$ cat src/rtl/alu_exec_stage.sv
// Execute stage around an external combinational ALU: registers requests onto the
// ALU inputs and buffers results in a 2-entry FIFO. Optional macro: ALU_EXEC_STICKY_COUT_EN.
module alu_exec_stage #(
  parameter int FIFO_DEPTH = 2
) (
  input  logic        CLK,
  input  logic        RSTn,
  input  logic        IN_VALID,
  output logic        IN_READY,
  input  logic [31:0] IN_A,
  input  logic [31:0] IN_B,
  input  logic [3:0]  IN_OP,
  output logic [31:0] ALU_A,
  output logic [31:0] ALU_B,
  output logic [3:0]  ALU_OP,
  input  logic [31:0] ALU_C,
  input  logic        ALU_COUT,
  output logic        OUT_VALID,
  input  logic        OUT_READY,
  output logic [31:0] OUT_C,
  output logic        OUT_COUT,
  output logic [15:0] RESULT_CNT,
  output logic        STICKY_COUT,
  input  logic        CLR_STICKY
);

  localparam logic [1:0] FULL = 2'(FIFO_DEPTH);

  logic        op_valid;
  logic [31:0] a_reg;
  logic [31:0] b_reg;
  logic [3:0]  op_reg;
  logic [1:0]  count;
  logic        wr_ptr;
  logic        rd_ptr;
  logic [32:0] fifo_mem [2];
  logic [15:0] result_cnt_reg;
  logic        accept;
  logic        push;
  logic        pop;
  logic        masked_cout;

  assign pop       = (count != 2'd0) && OUT_READY;
  // A full FIFO still takes a push when the head leaves in the same cycle.
  assign push      = op_valid && ((count < FULL) || pop);
  assign IN_READY  = !op_valid || push;
  assign accept    = IN_VALID && IN_READY;

  // Carry is only meaningful for add (0000) and sub (0001).
  assign masked_cout = ALU_COUT && (op_reg[3:1] == 3'b000);

  assign ALU_A      = a_reg;
  assign ALU_B      = b_reg;
  assign ALU_OP     = op_reg;
  assign OUT_VALID  = (count != 2'd0);
  assign OUT_C      = fifo_mem[rd_ptr][31:0];
  assign OUT_COUT   = fifo_mem[rd_ptr][32];
  assign RESULT_CNT = result_cnt_reg;

  always_ff @(posedge CLK or negedge RSTn) begin
    if (!RSTn) begin
      op_valid <= 1'b0;
      a_reg    <= '0;
      b_reg    <= '0;
      op_reg   <= '0;
    end else begin
      if (accept) begin
        op_valid <= 1'b1;
        a_reg    <= IN_A;
        b_reg    <= IN_B;
        op_reg   <= IN_OP;
      end else if (push) begin
        op_valid <= 1'b0;
      end
    end
  end

  generate
    for (genvar gi = 0; gi < 2; gi++) begin : g_entry
      always_ff @(posedge CLK or negedge RSTn) begin
        if (!RSTn) begin
          fifo_mem[gi] <= '0;
        end else if (push && (wr_ptr == 1'(gi))) begin
          fifo_mem[gi] <= {masked_cout, ALU_C};
        end
      end
    end
  endgenerate

  always_ff @(posedge CLK or negedge RSTn) begin
    if (!RSTn) begin
      count          <= 2'd0;
      wr_ptr         <= 1'b0;
      rd_ptr         <= 1'b0;
      result_cnt_reg <= 16'd0;
    end else begin
      if (push) wr_ptr <= ~wr_ptr;
      if (pop) begin
        rd_ptr         <= ~rd_ptr;
        result_cnt_reg <= result_cnt_reg + 16'd1;
      end
      case ({push, pop})
        2'b10:   count <= count + 2'd1;
        2'b01:   count <= count - 2'd1;
        default: count <= count;
      endcase
    end
  end

`ifdef ALU_EXEC_STICKY_COUT_EN
  logic sticky_reg;
  // Set wins over a coincident clear so no carry event is lost.
  always_ff @(posedge CLK or negedge RSTn) begin
    if (!RSTn) begin
      sticky_reg <= 1'b0;
    end else if (push && masked_cout) begin
      sticky_reg <= 1'b1;
    end else if (CLR_STICKY) begin
      sticky_reg <= 1'b0;
    end
  end
  assign STICKY_COUT = sticky_reg;
`else
  logic unused_clr;
  assign unused_clr  = CLR_STICKY;
  assign STICKY_COUT = 1'b0;
`endif

endmodule

$ cat config.mk
export PLATFORM = asap7
export DESIGN_NAME = alu_exec_stage
export DESIGN_NICKNAME = d
export VERILOG_FILES = /design/src/rtl/alu_exec_stage.sv
export SDC_FILE = /design/constraint.sdc
export NUM_CORES = 1
export LEC_CHECK = 0
export ABC_AREA = 1
export BUFFER_PORTS_ARGS = -buffer_cell BUFx2_ASAP7_75t_R
export CELL_PAD_IN_SITES_DETAIL_PLACEMENT = 2
export CELL_PAD_IN_SITES_GLOBAL_PLACEMENT = 2
export CORE_UTILIZATION = 32
export CORNER = BC
export DETAILED_ROUTE_END_ITERATION = 16
export HOLD_SLACK_MARGIN = 8.0
export PLACE_DENSITY = 0.87
export SLEW_MARGIN = 25
export SYNTH_ARGS = -nofsm -noshare
export SYNTH_HDL_FRONTEND = slang
export SYNTH_SLANG_ARGS = --single-unit
$ cat constraint.sdc
# times in ps, capacitances in fF
create_clock -name CLK -period 180 [get_ports CLK]
set_clock_uncertainty 10 [all_clocks]
set_input_delay 36 -clock CLK [delete_from_list [all_inputs] [get_ports CLK]]
set_output_delay 36 -clock CLK [all_outputs]
set_load 1 [all_outputs]
# Word level (Yosys, flattened, before mapping)
# Index checks and enable logic that the tools add are counted.
[totals]
reg_bits = 155
latch_bits = 0
ram_bits = 0
mem_bits_ro = 0
inputBits = 106
output_inout_bits = 120
n_memories = 0
[classes]
add_sub_neg = 3
n_mul = 0
div = 0
magnitude_cmp = 2
n_eq_ne = 2
n_shift = 0
mux = 6
bitwise = 3
n_reduce_logical = 13
[ops]
columns = ["operator", "n"]
rows = [
  ["33-bit two-way mux", 3],
  ["16-bit by 1-bit adder with 16-bit output (second input constant)", 1],
  ["1-bit logical AND", 6],
  ["2-bit nonzero test", 3],
  ["2-bit case mux with 2 select lines", 1],
  ["3-bit zero test", 1],
  ["2-bit by 1-bit adder with 2-bit output (second input constant)", 1],
  ["2-bit by 1-bit == test with 1-bit output (second input constant)", 1],
  ["2-bit == test (second input constant)", 1],
  ["2-bit greater-or-equal comparator (second input constant)", 1],
  ["1-bit logical OR", 2],
  ["2-bit < comparator (second input constant)", 1],
  ["1-bit two-way mux", 2],
  ["1-bit NOT", 2],
  ["1-bit NOT with 2-bit output", 1],
  ["2-bit by 1-bit subtractor with 2-bit output (second input constant)", 1],
  ["1-bit zero test", 1],
]

# Logic depth before layout (Yosys ltp)
# Gate-level depths: netlist of run 1.
[logic_depth]
word_depth = 7
depth_mapped = 8
mapped_depth_nobuf = 7

# Worst setup path after synthesis of run 1
# No wires, ideal clock.
[synth_timing]
path_kind = "register to register"
start = "register count[1]"
end = "register a_reg[29], in the netlist ALU_A[29]"
setup_time_ps = 14.6
arrival_ps = 163.9
t_required_ps = 155.4
setup_slack_ps = -8.5
path_stages_with_launch = 9
n_path_buf = 2
period_less_slack_ps = 188.5
cell_sequence = "DFFASRHQNx1 INVx2 AND3x2 INVx3 AND2x4 BUFx12f BUFx2 NOR2x1 AO21x2"
[synth_via]
elab_chain_len = 6
word_cells_on_any_way = 7
classes_between = "order compare (1); reduce/logical (6)"
[synth_rtl]
columns = ["element", "line_no", "rtl"]
rows = [
  ["from (decl)", "33", "logic [1:0] count;"],
  ["from (signal assigned)", "103", "2'b10: count <= count + 2'd1;"],
  ["from (signal assigned)", "104", "2'b01: count <= count - 2'd1;"],
  ["from (signal assigned)", "105", "default: count <= count;"],
  ["parallel branches: the longest is 2 deep, another holds 2-bit < comparator", "-", ""],
  ["1-bit logical OR (*)", "45", "assign push = op_valid && ((count < FULL) || pop);"],
  ["1-bit logical AND (*)", "45", ""],
  ["1-bit logical OR (*)", "46", "assign IN_READY = !op_valid || push;"],
  ["net IN_READY", "9", "output logic IN_READY,"],
  ["1-bit logical AND (*)", "47", "assign accept = IN_VALID && IN_READY;"],
  ["to (signal assigned)", "63", "a_reg <= '0;"],
  ["to (signal assigned)", "69", "a_reg <= IN_A;"],
  ["to (decl)", "30", "logic [31:0] a_reg;"],
]
# Mark *: on every way through the listed nets, which the timed path passes.
# A chain may end at the register's enable or synchronous reset.

# Final worst setup path of run 1
[layout_timing]
start = "register rd_ptr"
end = "output port OUT_C[3]"
[layout_via]
elab_chain_len = 4
[layout_rtl]
columns = ["element", "line_no", "rtl"]
rows = [
  ["from (decl)", "35", "logic rd_ptr;"],
  ["from (signal assigned)", "99", "rd_ptr <= ~rd_ptr;"],
  ["1-bit NOT with 2-bit output (not written as such)", "56", "assign OUT_C = fifo_mem[rd_ptr][31:0];"],
  ["33-bit two-way mux (3 in a row)", "-", ""],
  ["to (decl)", "20", "output logic [31:0] OUT_C,"],
]
# No other way between the ends. The select of a mux whose other input is x is not followed.

==> impl_metrics.csv, run 1 <==
group,metric,value,unit
grt,globalRouteTotalUtil,13.9,%
sta,hold_ws,12.0,ps
drt,drt-total-wl,5.57,mm
drt,drt_iter0_markers,137,
setup_path,cp-start-kind,"flip-flop",
outcome,violations,"negative setup slack",
sta,setup_ws,-60.6,ps
drt,vias,11300,
clocking,root_buffer,"BUFx4",
clocking,cts_buffer_depth,2,
logic_synthesis,async_flop_share,100,%
sta,layout_min_cycle_time,241,ps
setup_path,critPathArrivalTime,195,ps
place,post-dp-hpwl,2.09,mm
setup_path,critPathMaxStageDelay,45,ps
grt,grt_max_degree,19,
grt,grt_pass1_vias,10800,
setup_path,worstPathMaxFanout,8,
outcome,outcome,"finished, violations left",
logic_synthesis,synth_seq_cells,155,
clocking,path_clk_slew,16,ps
logic_synthesis,ys.flop_type,"DFFASRHQNx1",
die,rows,67,
sta,grt_setup_unrepaired,"true",
cells_and_area,num_antenna_cells,0,
clocking,cts_tree,"built",
cells_and_area,nNetsFinal,1701,
logic_synthesis,yosysWarnings,1,
setup_path,worstPathCellList,"BUFx6f, BUFx6f, AND2x2, AOI21x1, BUFx2",
sta,hold_viol,0,
setup_path,cp-end-kind,"output pin",
sta,min_period_over_period,134,%
power,p_per_area,39600,nW/um^2
setup_path,crit_family,"buffers and inverters",
clocking,cts_max_level,4,
cells_and_area,drive_above_1_share,67.5,%
setup_path,required,134,ps
grt,grt_overflow,0,
cells_and_area,fill_cells,2345,
drt,post_drt_wl_per_cell,3.20,um
place,portBuffers,223,
place,gp_congestion,0.568,
sta,slew_headroom,72.4,%
sta,worst_pin_slew,88.4,ps
clocking,cts_buffers,17,
logic_synthesis,syn_inst,703,
setup_path,reg2reg_slack,-30,ps
place,pre_cts_ws,-6.56,ps
die,die_h,20.4,um
power,leakage,112,nW
sta,setup-violations-final,234,
setup_path,crit_buf_inv,3,
logic_synthesis,synth_top_area_share,54.5,%
die,io_pins,226,
drt,ant_nets,0,
drt,drcViolationCount,0,
clocking,clk_latency,64,ps
logic_synthesis,ys_seq_area_share,54.5,%
logic_synthesis,synth.area.top_cells,"DFFASRHQNx1, NOR2x1, OA21x2",
sta,slew_violations,0,
die,fp.dieArea,415,sq um
min_path,hp-class,"input port to flip-flop",
logic_synthesis,avgSynthCellArea,0.153,sq um
sta,fmax,4160,MHz
clocking,cts.sink_count,155,
logic_synthesis,synthDominantAreaCellType,"DFFASRHQNx1",
flow_run,drv_cap,0,
cells_and_area,area_delta_synth_final,79.7,%
logic_synthesis,synth_area,108,sq um
setup_path,crit_slowest_cell,"DFFASRHQNx1",
die,die_x,20.4,um
power,peakVddDrop,11.2,mV
grt,grt_first_pass_wirelength,6.83,mm
setup_path,crit_type,"flip-flop to output pin",
drt,first_pass_iters,4,
logic_synthesis,yosysMostFrequentCell,"DFFASRHQNx1",
setup_path,crit_top_cell,"BUFx6f",
logic_synthesis,synth_common_cells,"DFFASRHQNx1, INVx1, NOR2x1",
drt,via_per_inst,6.46,
die,initial_core_util,32.6,%
die,core,331,sq um
logic_synthesis,synth_cell_types,27,
-- layout make-up --
class | instances | area, sq um | share of cell area (%)
Multi-Input combinational cell | 417 | 49.0 | 25.3
Tap cell | 134 | 3.91 | 2.02
Clock inverter | 8 | 0.671 | 0.346
Inverter | 97 | 4.51 | 2.32
Tie cell | 156 | 6.82 | 3.52
Sequential cell | 155 | 58.8 | 30.3
Timing Repair Buffer | 751 | 65.6 | 33.8
Clock buffer | 24 | 4.55 | 2.35
-- path summary, 6_finish.rpt --
path / start / cells after the start / endpoint
setup / recovery: rd_ptr / 5 / OUT_C[3]
hold / removal: IN_B[4] / 5 / ALU_B[4]
setup reg to reg: count[1] / 7 / fifo_mem[64]
hold reg to reg: fifo_mem[56] / 2 / fifo_mem[56]
max in group asynchronous: RSTn / 4 / ALU_A[28]
min in group asynchronous: RSTn / 4 / ALU_B[6]
-- placed cells by master, fill, tap and decap left out, types with 5 or more instances in the layout --
cell type and n:
BUFx3 246, INVx2 12, TIEHIx1 155, INVx4 6, AND2x2 32, BUFx8 5, BUFx2 436, NAND2x1 26
NOR2x2 68, BUFx6f 44, AO21x1 33, DFFASRHQNx1 155, BUFx4f 6, AO21x2 40, XOR2x2 16, NAND2x2 55
AOI21x1 34, OA21x2 67, BUFx12f 20, BUFx10 16, NOR2x1 19, INVx1 83
-- through the flow --
step           setup TNS (ps)  area (sq um)  utilization (%)  instances  power (W)
6_report                -5235           194             58.5       1742    0.00768
3_5_place_dp             -280           136             41.1       1227    0.00476
3_3_place_gp             -113           136             41.1       1227    0.00471
5_1_grt                 -6100           194             58.5       1742    0.00786
2_1_floorplan            -248           115                -        857    0.00401
4_1_cts                 -3611           181             54.6       1657    0.00696
-- timing repair --
item / in CTS / in global routing
gates resized for setup: 204 / 162
hold buffers: 277 / 36
endpoints found under the hold margin: 187 / 36
gates cloned: 36 / 1
setup endpoints to repair: 229 / 267
setup buffers: 85 / 52
pin swaps: 10 / 49
-- report_power, final --
part / internal [W] / switching, W
Clock: 0.000717 / 0.000564
Sequential: 0.00183 / 0.000466
Combinational: 0.00227 / 0.00185
Total: 0.00481 / 0.00287
-- layer usage --
layer  wire length [um]  track usage [%]
M7                    0                0
M6                    0                0
M5                  334             4.36
M4                  353             2.57
M3                 3240             34.5
M2                 1640             25.1
-- registers in the layout, summed over array words and instances (netlist names) --
name,flops
op_valid,1
fifo_mem,66
ALU_OP,4
ALU_A,32
RESULT_CNT,16
ALU_B,32
wr_ptr,1
rd_ptr,1
count,2
-- kinds of logic (layout without fill, tap and decap cells) --
family                    Yosys count  in the layout  share of synthesized area (%)
and+or+nand+nor                   218            223                           18.4
AOI/OAI and AO/OA                 178            178                           16.9
buffers and inverters             134            880                           7.77
other                               2            156                         0.0811
DFF                               155            155                           54.5
xor gates and xnor gates           16             16                           2.38
-- tightest hold or removal path, delay by kind of cell --
| family | cells | cell delay [ps] |
|---|---|---|
| AO/OA/AOI/OAI | 1 | 14 |
| buffers and inverters | 4 | 49 |
Power figures use the tool's default switching activity.
==> run 2: changes to the inputs <==
--- a/config.mk
+++ b/config.mk
@@ -12,9 +12,11 @@
 export CORE_UTILIZATION = 32
 export CORNER = BC
 export DETAILED_ROUTE_END_ITERATION = 16
+export GPL_TIMING_DRIVEN = 0
 export HOLD_SLACK_MARGIN = 8.0
 export PLACE_DENSITY = 0.87
 export SLEW_MARGIN = 25
 export SYNTH_ARGS = -nofsm -noshare
 export SYNTH_HDL_FRONTEND = slang
 export SYNTH_SLANG_ARGS = --single-unit
+export TNS_END_PERCENT = 5
==> run 2 against run 1 <==
The flow still finishes with violations (negative setup slack). Combinational power fell by 28%. Count of clock-buffer cells in the layout did not move. Final cell count fell by 10%. Routed wire length fell by 26%. Largest cell class is now flip-flops and latches. Maximum frequency rose by 0.47%. Via count fell by 15%. Critical path depth did not move. Non-clock buffer count fell by 175. Critical endpoint is now OUT_C[5]. First-iteration DRC count rose by 15%. Setup slack improved by 1.1 ps. Flip-flop and latch count did not move. Highest routed layer unchanged. Worst hold slack got worse by 5.7 ps. Critical path type unchanged.
==> impl_metrics.csv, run 2 (synthesis results as in run 1) <==
group,metric,value,unit
flow_run,drv_cap,0,
clocking,cts_buffer_depth,2,
drt,vias,9597,
drt,drt-m2-wl,1.29,mm
place,post-dp-hpwl,2.10,mm
grt,grt_pass1_vias,9657,
drt,post_drt_wl_per_cell,2.66,um
power,peakVddDrop,10.8,mV
place,dp_cells,1216,
cells_and_area,mostFrequentLayoutCells,"BUFx2, DFFASRHQNx1, TIEHIx1",
clocking,cts_max_level,4,
setup_path,cp-end-kind,"output pin",
die,initial_core_util,32.6,%
cells_and_area,num_antenna_cells,0,
grt,grt_overflow,0,
die,io_pins,226,
sta,hold_viol,0,
grt,grt_max_degree,68,
drt,wl_m4,261,um
sta,layout_min_cycle_time,239,ps
clocking,cts.sink_count,155,
grt,grt_first_pass_wirelength,5.68,mm
clocking,cts_tree,"built",
die,die_x,20.4,um
setup_path,cp-start-kind,"flip-flop",
clocking,root_buffer,"BUFx4",
die,rows,67,
cells_and_area,drive_above_1_share,55.2,%
cells_and_area,area_delta_synth_final,55.0,%
sta,hold_ws,6.26,ps
power,leakage,86.1,nW
setup_path,required,134,ps
cells_and_area,nNetsFinal,1521,
setup_path,crit_type,"flip-flop to output pin",
drt,drt_iter0_markers,158,
outcome,outcome,"finished, violations left",
min_path,hp-class,"input port to async pin",
cells_and_area,largest_reg_flops,66,
die,die_h,20.4,um
sta,min_period_over_period,133,%
outcome,violations,"negative setup slack",
place,dpl_cell_area,136,sq um
cells_and_area,final_common_cell,"BUFx2",
sta,fmax,4180,MHz
clocking,clk_latency,64,ps
sta,grt_setup_unrepaired,"true",
cells_and_area,finalInstanceArea,167,sq um
sta,finalSetupTns,-4613,ps
drt,m3_wirelength,2.42,mm
power,p_per_area,38600,nW/um^2
cells_and_area,final-instance-count-excl-fill,1562,
sta,slew_violations,0,
die,core,331,sq um
setup_path,worstPathMaxFanout,10,
clocking,path_clk_slew,15,ps
sta,worst_pin_slew,137,ps
place,gp_congestion,0.552,
drt,drt-total-wl,4.15,mm
grt,globalRouteTotalUtil,11.2,%
sta,setup_ws,-59.5,ps
setup_path,reg2reg_slack,-28,ps
sta,slew_headroom,57.3,%
drt,ant_nets,0,
drt,drcViolationCount,0,
drt,via_per_inst,6.14,
drt,first_pass_iters,3,
setup_path,critPathArrivalTime,193,ps
cells_and_area,final_util,50.5,%
clocking,cts_buffers,17,
sta,setup-violations-final,241,
cells_and_area,regMostFlops,"fifo_mem",
place,portBuffers,223,
die,fp.dieArea,415,sq um
run 2: changes by cell type in the layout (fill, tap and decap cells not counted), sizes merged:
cell	before	now
NAND2	81	78
AND2	37	35
BUF	775	600
run 2: final timing paths:
path / start / endpoint / cells after the start
min: RSTn / RESULT_CNT[8] / 5
max reg2reg: count[1] / ALU_A[12] / 8
min in group CLK: IN_B[3] / ALU_B[3] / 5
max: rd_ptr / OUT_C[5] / 5
min reg2reg: fifo_mem[52] / fifo_mem[52] / 2
max in group asynchronous: RSTn / fifo_mem[61] / 5
run 2: metrics by stage:
stage	total power, W	worst slack, ps
floorplan	0.00399	-3.83
finish	0.00646	-59.5
detailed placement	0.00472	-26.5
CTS	0.00632	-57.0
global placement	0.00468	-78.0
global route	0.00665	-68.7
run 2: final cells by class:
class                           count  area, sq um
Fill cell                        2255          164
Clock buffer                       24         4.51
Tap cell                          134         3.91
Clock inverter                      8        0.671
Buffer                             37         6.02
Tie cell                          156         6.82
Multi-Input combinational cell    412         40.9
Timing Repair Buffer              539         41.1
Sequential cell                   155         58.8
Inverter                           97         4.52
run 2: timing repair:
action                     CTS  global route
setup endpoints to repair  249           261
hold buffers               251            62
hold endpoints to repair   234            62
setup buffers                1             0
pin swaps                    4             2
resized for setup          139            17
run 2: metal layers:
metal,global-route usage [%],up-vias,share of wire [%]
M5,3.30,0,4.4
M1,-,3450,-
M7,0,-,0
M4,2.79,173,6.3
M6,0,0,0
M3,26.8,580,58
M2,20.8,5394,31
run 2: report_power, final:
group,total (W),internal (W),switching [W]
clock network,0.00127,0.000712,0.000555
logic,0.00296,0.00160,0.00135
registers,0.00224,0.00183,0.000408
total,0.00646,0.00414,0.00232
run 2: worst max-delay path, cell delays in order, from the launching register on:
cell         delay [ps]
DFFASRHQNx1          43
BUFx6f               19
BUFx6f               17
AND2x2               18
AOI21x1              10
BUFx2                16
==> run 3: changes to the inputs <==
--- a/config.mk
+++ b/config.mk
@@ -11,10 +11,11 @@
 export CELL_PAD_IN_SITES_GLOBAL_PLACEMENT = 2
 export CORE_UTILIZATION = 32
 export CORNER = BC
+export CTS_CLUSTER_SIZE = 20
 export DETAILED_ROUTE_END_ITERATION = 16
-export GPL_TIMING_DRIVEN = 0
 export HOLD_SLACK_MARGIN = 8.0
 export PLACE_DENSITY = 0.87
+export SETUP_SLACK_MARGIN = 30.0
 export SLEW_MARGIN = 25
 export SYNTH_ARGS = -nofsm -noshare
 export SYNTH_HDL_FRONTEND = slang
==> run 3 against run 2 <==
The run still ends with negative setup slack unresolved. Core utilization rose by 0.11 points. Critical endpoint is now OUT_C[29]. Critical path depth did not move. Count of clock-buffer cells in the layout rose by 1. Critical path type unchanged. Sequential share of layout area fell by 0.080 points. Highest routed layer unchanged.
==> impl_metrics.csv, run 3 (synthesis results as in run 1) <==
group,metric,value,unit
outcome,outcome,"finished, violations left",
outcome,violations,"negative setup slack",
clocking,clk_latency,64,ps
drt,ant_nets,0,
setup_path,cp-end-kind,"output pin",
setup_path,reg2reg_slack,-17,ps
place,dpl_cell_area,136,sq um
grt,globalRouteTotalUtil,11.1,%
place,post-dp-hpwl,2.04,mm
die,core,331,sq um
sta,worst_pin_slew,49.5,ps
cells_and_area,multi_input_area,41.3,sq um
cells_and_area,mostFrequentLayoutCells,"BUFx2, DFFASRHQNx1, TIEHIx1",
drt,drcViolationCount,0,
clocking,cts_buffers,17,
setup_path,crit_slowest_cell,"DFFASRHQNx1",
die,initial_core_util,32.6,%
grt,grt_overflow,0,
cells_and_area,area_delta_synth_final,55.3,%
die,fp.dieArea,415,sq um
setup_path,crit_type,"flip-flop to output pin",
drt,post_drt_wl_per_cell,2.71,um
sta,layout_min_cycle_time,237,ps
place,portBuffers,223,
drt,first_pass_iters,3,
cells_and_area,fill_cells,2287,
sta,slew_headroom,84.5,%
setup_path,r2r_start,"count[1]",
cells_and_area,regArea,58.8,sq um
setup_path,startpoint,"rd_ptr",
grt,grt_first_pass_wirelength,5.63,mm
flow_run,drv_cap,0,
sta,slew_violations,0,
power,p_total,0.00658,W
place,gp_congestion,0.554,
setup_path,crit_end,"OUT_C[29]",
sta,hold_ws,10.6,ps
die,io_pins,226,
sta,hold_viol,0,
grt,grt_pass1_vias,9605,
clocking,path_clk_slew,15,ps
cells_and_area,regMostFlops,"fifo_mem",
min_path,hp-class,"input port to flip-flop",
clocking,root_buffer,"BUFx4",
setup_path,cp-start-kind,"flip-flop",
die,die_x,20.4,um
setup_path,worstReg2RegEnd,"fifo_mem[16]",
clocking,cts_max_level,4,
power,p_per_area,39300,nW/um^2
setup_path,crit_buf_inv,3,
setup_path,worstPathMaxFanout,8,
setup_path,critPathArrivalTime,191,ps
sta,min_period_over_period,132,%
setup_path,worstPathCellList,"BUFx3, BUFx6f, AND2x2, AOI21x1, BUFx2",
die,die_h,20.4,um
setup_path,required,134,ps
cells_and_area,largest_reg_flops,66,
sta,setup_ws,-57.4,ps
drt,drt_iter0_markers,153,
cells_and_area,finalInstanceArea,168,sq um
cells_and_area,final_common_cell,"BUFx2",
setup_path,critPathMaxStageDelay,43,ps
setup_path,cp_num_cells,5,
cells_and_area,final_util,50.6,%
cells_and_area,drive_above_1_share,55.7,%
place,pre_cts_ws,-8.02,ps
die,rows,67,
clocking,cts.sink_count,155,
setup_path,reg2regPathDepth,6,
clocking,cts_buffer_depth,2,
grt,grt_max_degree,30,
sta,grt_setup_unrepaired,"true",
cells_and_area,num_antenna_cells,0,
drt,vias,9743,
sta,fmax,4210,MHz
cells_and_area,nNetsFinal,1537,
sta,setup-violations-final,240,
power,leakage,86.2,nW
drt,drt-total-wl,4.28,mm
clocking,cts_tree,"built",
setup_path,crit_family,"buffers and inverters",
power,peakVddDrop,11.5,mV
drt,via_per_inst,6.17,
-- run 3: cell types whose count changed in the layout (fill, tap and decap cells not counted), sizes merged --
cell and change:
BUF +17, INV -1
-- run 3: cell type report --
class | count | area share (%)
clock buffers | 25 | 2.86
tie cells | 156 | 4.07
repair buffers | 592 | 27.9
well taps | 134 | 2.33
clock inverters | 7 | 0.365
multi-input cells | 412 | 24.7
flip-flops and latches | 155 | 35.1
inverters | 97 | 2.69
-- run 3: power breakdown --
part,total [W],internal (W),switching (W)
sequential,0.00224,0.00183,0.000411
clock,0.00131,0.000760,0.000555
combinational,0.00303,0.00165,0.00138
-- run 3: worst min-delay path by stage --
stage / start / end / slack, ps / depth (start not counted)
5_1_grt: IN_B[5] / ALU_B[5] / 9 / 5
4_1_cts: IN_B[0] / ALU_B[0] / -6 / 4
3_5_place_dp: RSTn / fifo_mem[6] / 30 / 1
2_1_floorplan: RSTn / ALU_A[0] / 9 / 0
6_report: IN_B[5] / ALU_B[5] / 11 / 5
3_3_place_gp: RSTn / fifo_mem[6] / 30 / 1
-- run 3: worst min-delay path: stages --
cell	delay [ps]
BUFx2	11
BUFx2	12
BUFx2	12
BUFx2	12
AO21x1	15
-- run 3: what timing repair did --
item,CTS,global route
gates resized for setup,109,24
pin swaps,18,11
hold buffers,253,64
setup buffers,2,0
endpoints found under the hold margin,293,63
endpoints found under the setup margin,272,272
cloned,2,2
-- run 3: per-stage QoR --
stage,setup TNS [ps],std cells
2_1_floorplan,-376,857
3_3_place_gp,-312,1223
3_5_place_dp,-369,1223
4_1_cts,-2811,1512
5_1_grt,-4114,1578
6_report,-3208,1578
-- run 3: per-layer routing --
layer	global-route usage (%)	vias to the layer above	wire length (um)
M1	-	3482	-
M2	20.2	5528	1310
M3	27.2	554	2490
M4	2.83	179	268
M5	3.17	0	213
M6	0	0	0
M7	0	-	0
